--- config.mk ---
export PLATFORM = ihp-sg13g2
export DESIGN_NAME = cms_pix28_scan_capture
export DESIGN_NICKNAME = d
export VERILOG_FILES = /design/src/rtl/cms_pix28_scan_capture.sv
export SDC_FILE = /design/constraint.sdc
export NUM_CORES = 2
export LEC_CHECK = 0
export BUFFER_PORTS_ARGS = -buffer_cell sg13g2_buf_1
export CAP_MARGIN = 20
export CORE_AREA = 20 20 399 402
export DETAILED_ROUTE_END_ITERATION = 8
export DIE_AREA = 0 0 419 422
export GPL_ROUTABILITY_DRIVEN = 1
export PLACE_DENSITY_LB_ADDON = 0.15
export SYNTH_ARGS = -nofsm -noshare
export SYNTH_HDL_FRONTEND = slang
export SYNTH_SLANG_ARGS = --single-unit
--- constraint.sdc ---
create_clock -name fw_axi_clk -period 4.65 [get_ports fw_axi_clk]
set_input_delay 0.93 -clock fw_axi_clk [delete_from_list [all_inputs] [get_ports fw_axi_clk]]
set_output_delay 0.93 -clock fw_axi_clk [all_outputs]
set_load 0.02 [all_outputs]
--- src/rtl/cms_pix28_scan_capture.sv ---
// Scan-chain capture: samples the ASIC scan_out a programmable delay after each shift-clock
// strobe into a 768-bit image and serves it as 24 x 32-bit words. Optional macro: CMS_PIX28_SCAN_CAPTURE_ONES_CNT_EN.
module cms_pix28_scan_capture #(
  parameter int unsigned SCAN_BITS = 768,
  parameter int unsigned WORD_W    = 32,
  parameter int unsigned DLY_W     = 6
) (
  input  logic              fw_axi_clk,
  input  logic              fw_rst_n,
  input  logic              cap_start,
  input  logic [DLY_W-1:0]  cap_sample_dly,
  input  logic              bxclk_rise,
  input  logic              scan_out,
  output logic              cap_busy,
  output logic              cap_done,
  output logic              cap_overrun,
  input  logic              rd_req,
  input  logic [3:0]        rd_op_code,
  input  logic [3:0]        rd_word_idx,
  output logic              rd_ack,
  output logic [WORD_W-1:0] rd_data,
  output logic              rd_err
);

  localparam int unsigned CNT_W      = 10;
  localparam int unsigned SEL_W      = 5;
  localparam int unsigned HALF_WORDS = 12;
  localparam int unsigned LAST_BIT   = SCAN_BITS - 1;

  typedef enum logic [1:0] {IDLE, WAIT_EDGE, DELAY, DONE} state_e;

  state_e             state_q, state_d;
  logic [CNT_W-1:0]   bit_cnt_q, bit_cnt_d;
  logic [DLY_W-1:0]   dly_q, dly_d;
  logic [DLY_W-1:0]   dly_cnt_q, dly_cnt_d;
  logic               overrun_q, overrun_d;
  logic               busy_q, busy_d;
  logic               done_q, done_d;
  logic               store_en;
  logic [SCAN_BITS-1:0] cap_mem_q;

  logic               rd_ack_q;
  logic [WORD_W-1:0]  rd_data_q, rd_data_d;
  logic               rd_err_q, rd_err_d;
  logic               word_ok;
  logic               ones_sel;
  logic [SEL_W-1:0]   word_sel;
  logic [CNT_W-1:0]   rd_base;

  // Capture FSM next-state; cap_start restarts from any state and drops a pending sample
  always_comb begin
    state_d   = state_q;
    bit_cnt_d = bit_cnt_q;
    dly_d     = dly_q;
    dly_cnt_d = dly_cnt_q;
    overrun_d = overrun_q;
    store_en  = 1'b0;

    case (state_q)
      WAIT_EDGE: begin
        if (bxclk_rise) begin
          if (dly_q == '0) begin
            store_en = 1'b1;
          end else begin
            dly_cnt_d = dly_q;
            state_d   = DELAY;
          end
        end
      end
      DELAY: begin
        dly_cnt_d = dly_cnt_q - DLY_W'(1);
        if (bxclk_rise) overrun_d = 1'b1;
        if (dly_cnt_q == DLY_W'(1)) store_en = 1'b1;
      end
      DONE:    state_d = IDLE;
      default: ;
    endcase

    if (store_en) begin
      if (bit_cnt_q != '1) bit_cnt_d = bit_cnt_q + CNT_W'(1);
      state_d = (bit_cnt_q == CNT_W'(LAST_BIT)) ? DONE : WAIT_EDGE;
    end

    if (cap_start) begin
      state_d   = WAIT_EDGE;
      bit_cnt_d = '0;
      dly_d     = cap_sample_dly;
      dly_cnt_d = '0;
      overrun_d = 1'b0;
      store_en  = 1'b0;
    end

    busy_d = (state_d != IDLE);
    done_d = (state_d == DONE);
  end

  always_ff @(posedge fw_axi_clk or negedge fw_rst_n) begin
    if (!fw_rst_n) begin
      state_q   <= IDLE;
      bit_cnt_q <= '0;
      dly_q     <= '0;
      dly_cnt_q <= '0;
      overrun_q <= 1'b0;
      busy_q    <= 1'b0;
      done_q    <= 1'b0;
    end else begin
      state_q   <= state_d;
      bit_cnt_q <= bit_cnt_d;
      dly_q     <= dly_d;
      dly_cnt_q <= dly_cnt_d;
      overrun_q <= overrun_d;
      busy_q    <= busy_d;
      done_q    <= done_d;
    end
  end

  always_ff @(posedge fw_axi_clk or negedge fw_rst_n) begin
    if (!fw_rst_n) begin
      cap_mem_q <= '0;
    end else if (store_en) begin
      cap_mem_q[bit_cnt_q] <= scan_out;
    end
  end

`ifdef CMS_PIX28_SCAN_CAPTURE_ONES_CNT_EN
  logic [CNT_W-1:0] ones_cnt_q, ones_cnt_d;

  always_comb begin
    ones_cnt_d = ones_cnt_q + CNT_W'(store_en & scan_out);
    if (cap_start) ones_cnt_d = '0;
  end

  always_ff @(posedge fw_axi_clk or negedge fw_rst_n) begin
    if (!fw_rst_n) ones_cnt_q <= '0;
    else           ones_cnt_q <= ones_cnt_d;
  end
`endif

  // Read decode: 4'hC -> words 0..11, 4'hD -> words 12..23; anything else is an error
  always_comb begin
    word_ok   = 1'b0;
    ones_sel  = 1'b0;
    word_sel  = '0;
    rd_data_d = rd_data_q;
    rd_err_d  = rd_err_q;

    case (rd_op_code)
      4'hC: begin
        if (rd_word_idx < 4'(HALF_WORDS)) begin
          word_ok  = 1'b1;
          word_sel = SEL_W'(rd_word_idx);
        end
      end
      4'hD: begin
        if (rd_word_idx < 4'(HALF_WORDS)) begin
          word_ok  = 1'b1;
          word_sel = SEL_W'(rd_word_idx) + SEL_W'(HALF_WORDS);
        end
`ifdef CMS_PIX28_SCAN_CAPTURE_ONES_CNT_EN
        else if (rd_word_idx == 4'(HALF_WORDS)) begin
          ones_sel = 1'b1;
        end
`endif
      end
      default: ;
    endcase

    rd_base = CNT_W'(32'(word_sel) * WORD_W);

    if (rd_req) begin
      rd_err_d = !(word_ok || ones_sel);
      if (word_ok) begin
        rd_data_d = cap_mem_q[rd_base +: WORD_W];
      end else begin
        rd_data_d = '0;
`ifdef CMS_PIX28_SCAN_CAPTURE_ONES_CNT_EN
        if (ones_sel) rd_data_d = WORD_W'(ones_cnt_q);
`endif
      end
    end
  end

  always_ff @(posedge fw_axi_clk or negedge fw_rst_n) begin
    if (!fw_rst_n) begin
      rd_ack_q  <= 1'b0;
      rd_data_q <= '0;
      rd_err_q  <= 1'b0;
    end else begin
      rd_ack_q  <= rd_req;
      rd_data_q <= rd_data_d;
      rd_err_q  <= rd_err_d;
    end
  end

  assign cap_busy    = busy_q;
  assign cap_done    = done_q;
  assign cap_overrun = overrun_q;
  assign rd_ack      = rd_ack_q;
  assign rd_data     = rd_data_q;
  assign rd_err      = rd_err_q;

endmodule

Word-level counts from Yosys, hierarchy flattened
Index checks and enable logic that the tools add are counted.
{"block": "classes", "reduce_logical": 13, "n_eq_ne": 11, "shift": 1, "n_mux": 30, "n_addsub": 3, "order_cmp": 3}
{"cell": "$bwmux W768", "n": 1}
{"cell": "$shiftx A768 B11 Y32", "n": 1}
{"cell": "$mux W32", "n": 1}
{"cell": "$mux W10", "n": 3}
{"cell": "$mux W6", "n": 3}
{"cell": "$pmux W6 S2", "n": 1}
{"cell": "$lt A10 B11 Y1 const B", "n": 1}
{"cell": "$add A10 B1 Y10 const B", "n": 1}
{"cell": "$demux W1 S10", "n": 1}
{"cell": "$eq A10 B10 Y1 const B", "n": 1}
{"cell": "$ge A10 B1 Y1 const B", "n": 1}
{"cell": "$mux W1", "n": 10}
{"cell": "$mux W2", "n": 5}
{"cell": "$ne A10 B10 Y1 const B", "n": 1}
{"cell": "$pmux W5 S2", "n": 1}
{"cell": "$reduce_bool A2 Y1", "n": 5}
{"cell": "$eq A4 B4 Y1 const B", "n": 2}
{"cell": "$eq A2 B2 Y1 const B", "n": 3}
{"cell": "$eq A6 B1 Y1 const B", "n": 1}
{"cell": "$logic_not A6 Y1", "n": 1}
{"cell": "$ne A3 B3 Y1 const B", "n": 2}
{"cell": "$sub A6 B1 Y6 const B", "n": 1}
{"cell": "$add A4 B4 Y5 const B", "n": 1}
{"cell": "$mux W5", "n": 1}
{"cell": "other kinds (11)", "n": 12}
{"block": "totals", "inputBits": 20, "output_inout_bits": 37, "regBits": 829, "wordCells": 72}

Logic depth before layout (Yosys ltp)
{"block": "logic_depth", "depth_word": 7, "mapped_depth": 12, "ltp_nobuf": 6}

Worst setup path before layout
Ideal clock, no wire load.
{"block": "synth_timing", "path_type": "input-to-reg", "startpoint": "input port rd_word_idx[3]", "endpoint": "register rd_data_q[30], in the netlist rd_data[30]", "arrival_ps": 2067, "path_buffers": 6, "path_slack_ps": 2459, "setup_ps": 124, "path_stages": 12, "required_time_ps": 4526, "cell_sequence": "buf_4 nor2_1 buf_4 a221oi_1 buf_4 or2_1 buf_4 buf_8 buf_8 a221oi_1 o21ai_1 or4_1"}
{"block": "synth_via", "elab_chain_len": 5, "word_cells_on_any_way": 9, "classes_between": "add/sub: 1; order compare: 1; shift: 1; mux: 6"}
{"element": "start: declaration", "line_no": "19", "text": "input logic [3:0] rd_word_idx,"}
{"element": "$add A4 B4 Y5 or $lt A4 B4 Y1 (tied branches)", "line_no": "157, 149, 155"}
{"element": "$mux W5 or $mux W4 (tied branches)", "line_no": "155, 149"}
{"element": "$pmux W5 S2", "line_no": "147", "text": "case (rd_op_code)"}
{"element": "$shiftx A768 B11 Y32", "line_no": "173", "text": "rd_data_d = cap_mem_q[rd_base +: WORD_W];"}
{"element": "$mux W32 (*)", "line_no": "172", "text": "if (word_ok) begin"}
{"element": "end signal: assignment", "line_no": "190", "text": "rd_data_q <= rd_data_d;"}
{"element": "end: declaration", "line_no": "43", "text": "logic [WORD_W-1:0] rd_data_q, rd_data_d;"}
Every way passes the cells marked *; elsewhere a longest branch is shown, timed or not.
A chain may end at the register's enable or synchronous reset.

Worst setup path after layout
{"block": "layout_timing", "startpoint": "input port rd_word_idx[0]", "endpoint": "register rd_data_q[14], in the netlist rd_data[14]"}
The elaborated chain is that of the path after synthesis.

==> flow_summary_export.csv <==
group,metric,value,unit
yosys,yosys_most_used_dff,"dfrbpq_1",
hold_path,holdCritPathClass,"reg -> reg",
clocking,cts_buffers,121,
grt,grt_pass1_vias,34000,
job,drv_cap,0,
yosys,avg_synthesized_cell_area,18.8,µm²
die,chipWidth,419,µm
placement,dp_hpwl,147,mm
route,route.detailed.vias_per_inst,6.98,
yosys,yosysTopAreaCell,"dfrbpq_1",
yosys,yosysTopAreaCellShare,0.499,
sta,clock.fmax,0.303,GHz
finish,post-route-cell-area,86500,µm²
pwr,p_sw_frac,0.157,
grt,antenna_found_initial,3,
worst_setup_path,path_class,"in -> reg",
clocking,cts_max_path_buffers,3,
die,core_area,143000,µm²
grt,grt_first_pass_wirelength,274,mm
sta,max-slew-margin-rel,0.580,
clocking,cts_setup_buffers,0,
pwr,leakagePower,4060,nW
finish,num-nets-final,4717,
worst_setup_path,worst_setup_path_start_kind,"input pin",
placement,dpl-instance-area,80600,µm²
route,drc_errors,0,
sta,final.min_clock_period,3300,ps
finish,final_cells,4704,
pwr,internal_power,13.8,mW
clocking,clock_sink_count,829,
die,total_die_area,177000,µm²
yosys,synth.distinct_cells,37,
clocking,resized_cells_post_cts,0,
pwr,power_switching,2.57,mW
route,dr.pass1.iters,5,
yosys,ys_seq_area_frac,0.499,
die,floorplan.io_pins,57,
clocking,clkSlewWorstSetupHoldPaths,30,ps
clocking,cts.htree.levels,4,
sta,worst_clock_skew,9.83,ps
sta,setup_viol,0,
sta,total_count_of_max_transition_violations_in_the_final_report,0,
route,wl_metal3,95.0,mm
route,antenna_left,0,
sta,fanout_violations,1,
placement,pre_cts_ws,1020,ps
worst_setup_path,arrival,3540,ps
route,route.final.wire_length,189,mm
die,n_tap_cell,0,
route,drt_iter0_drc,2025,
yosys,yosysMostFrequentCell,"dfrbpq_1",
worst_setup_path,worstPathRequired,4890,ps
finish,layout.core_utilization,0.604,
yosys,synth_fp_nets,4347,
finish,n_fill_cell,7042,
yosys,postSynthRegisterBits,829,
placement,finalWeightedCongestion,0.505,
placement,dpl.cell_count,4574,
grt,groute.usage.overall,0.136,
die,dieHeight,422,µm
pwr,comb_power_share,0.031,
pwr,power.share.sequential,0.591,
status,violations,"max-fanout violations",
sta,max_slew.worst_pin.slew,1050,ps
placement,io_buffer_count,56,
sta,rsz0062_at_grt,"false",
route,metal4_routed_wl,8.22,mm
clocking,postCtsHoldBufs,0,
worst_setup_path,timing.critical_path.fanout_max,7,
finish,multiInputGateArea,33100,µm²
die,start_util,0.569,
finish,layout_cell_share_with_drive_strength_beyond_1,0.0763,
yosys,yosys-top-cells-area,"dfrbpq_1, mux2_1, nor2_1",
finish,diodes,0,
die,core.rowCount,100,
finish,register_area,40600,µm²
status,status,"finished with violations",
grt,grt_overflow_total,0,
worst_setup_path,cp-end-kind,"flip-flop",
yosys,post_synth_inst_count,4327,
yosys,syn-cell-area,81400,µm²
pwr,worst_ir_drop_vdd,3.62,mV
sta,setup_total_negative_slack,0,ps
yosys,ys_top_cells_by_count,"dfrbpq_1, mux2_1, nor2_1",
sta,report.final.hold_viol_count,0,
route,wl_metal2,85.5,mm
yosys,yosysWarningCount,1,
grt,pin_count_of_the_biggest_net_entering_global_routing,17,
clocking,clock_tree_from_tritoncts,"done",
clocking,clock_tree.root_cell,"buf_16",
sta,final.setup.worst_slack,1350,ps
pwr,power_per_cell_area,190,nW/µm²
route,detail_route.wl_per_cell,40.2,µm
route,routed_vias,32800,
clocking,clk_latency,360,ps
finish,flow.area_growth_from_synthesis,6.28,%
sta,fin_crit_sh,0.709,
pwr,p_clk_frac,0.378,
## cell type report
cell class              instances  share of cell area
multi-input cells            2746               0.383
clock buffers                 130              0.0679
repair buffers                760              0.0649
inverters                     239              0.0151
flip-flops and latches        829               0.469
## final timing paths
check,startpoint,end,slack [ps],depth (start not counted)
min in group asynchronous,fw_rst_n,cap_mem_q[291],1150,1
setup reg to reg,dly_q[1],cap_mem_q[270],1700,10
hold / removal,cap_overrun,cap_overrun,290,2
setup / recovery,rd_word_idx[0],rd_data[14],1350,9
hold reg to reg,cap_overrun,cap_overrun,290,2
max in group asynchronous,fw_rst_n,cap_mem_q[549],2380,6
## cell usage in the layout (no fill, tap or decap), types with 43 or more instances in the layout
cell type and count:
nor2b_1 43, a21oi_1 228, mux2_1 820, nand2_1 393, a22oi_1 69, inv_1 238, buf_1 732, buf_16 129
o21ai_1 105, a221oi_1 195, nand4_1 54, nand2_2 181, nor2_1 430, dfrbpq_1 829
## sequential cells by signal, indices dropped and copies added, names as in the netlist, 2 cells and up
signal / flops
dly_q: 6
rd_data: 32
state_q: 2
cap_mem_q: 768
dly_cnt_q: 6
bit_cnt_q: 10
## power by group through the flow
stage                     registers (mW)  clock network [mW]  logic (mW)
after floorplan                     9.77                   0       0.245
after global placement              9.76                   0       0.494
after detailed placement            9.76                   0       0.498
after CTS                           9.68                6.18       0.500
after global routing                9.68                6.42       0.551
final                               9.68                6.21       0.509
## worst max-delay path, stage by stage
cell and delay (ps):
buf_1 150, inv_1 130, buf_1 180, nor3_1 840
buf_1 340, mux2_1 210, o21ai_1 340, a21oi_1 180
or4_1 220
## per-stage QoR
step | total power [mW] | hold WS, ps
floorplan | 10.0 | 282
global placement | 10.3 | 273
detailed placement | 10.3 | 282
CTS | 16.4 | 290
global route | 16.7 | 313
finish | 16.4 | 286
## routing by layer
layer	share of wire	track usage	vias to the layer above
Metal4	0.043	0.00518	26
Metal1	-	-	16200
Metal5	0.0030	0.00109	-
Metal2	0.45	0.296	15600
Metal3	0.50	0.247	989
## kinds of logic after synthesis
kind of cell | Yosys count | share of synthesized area
and+or+nand+nor | 1310 | 0.140
AOI/OAI and AO/OA | 604 | 0.0822
DFF | 829 | 0.499
xor gates and xnor gates | 12 | 0.00214
buffers and inverters | 752 | 0.0944
muxes | 820 | 0.183
(Power assumes the default switching activity.)
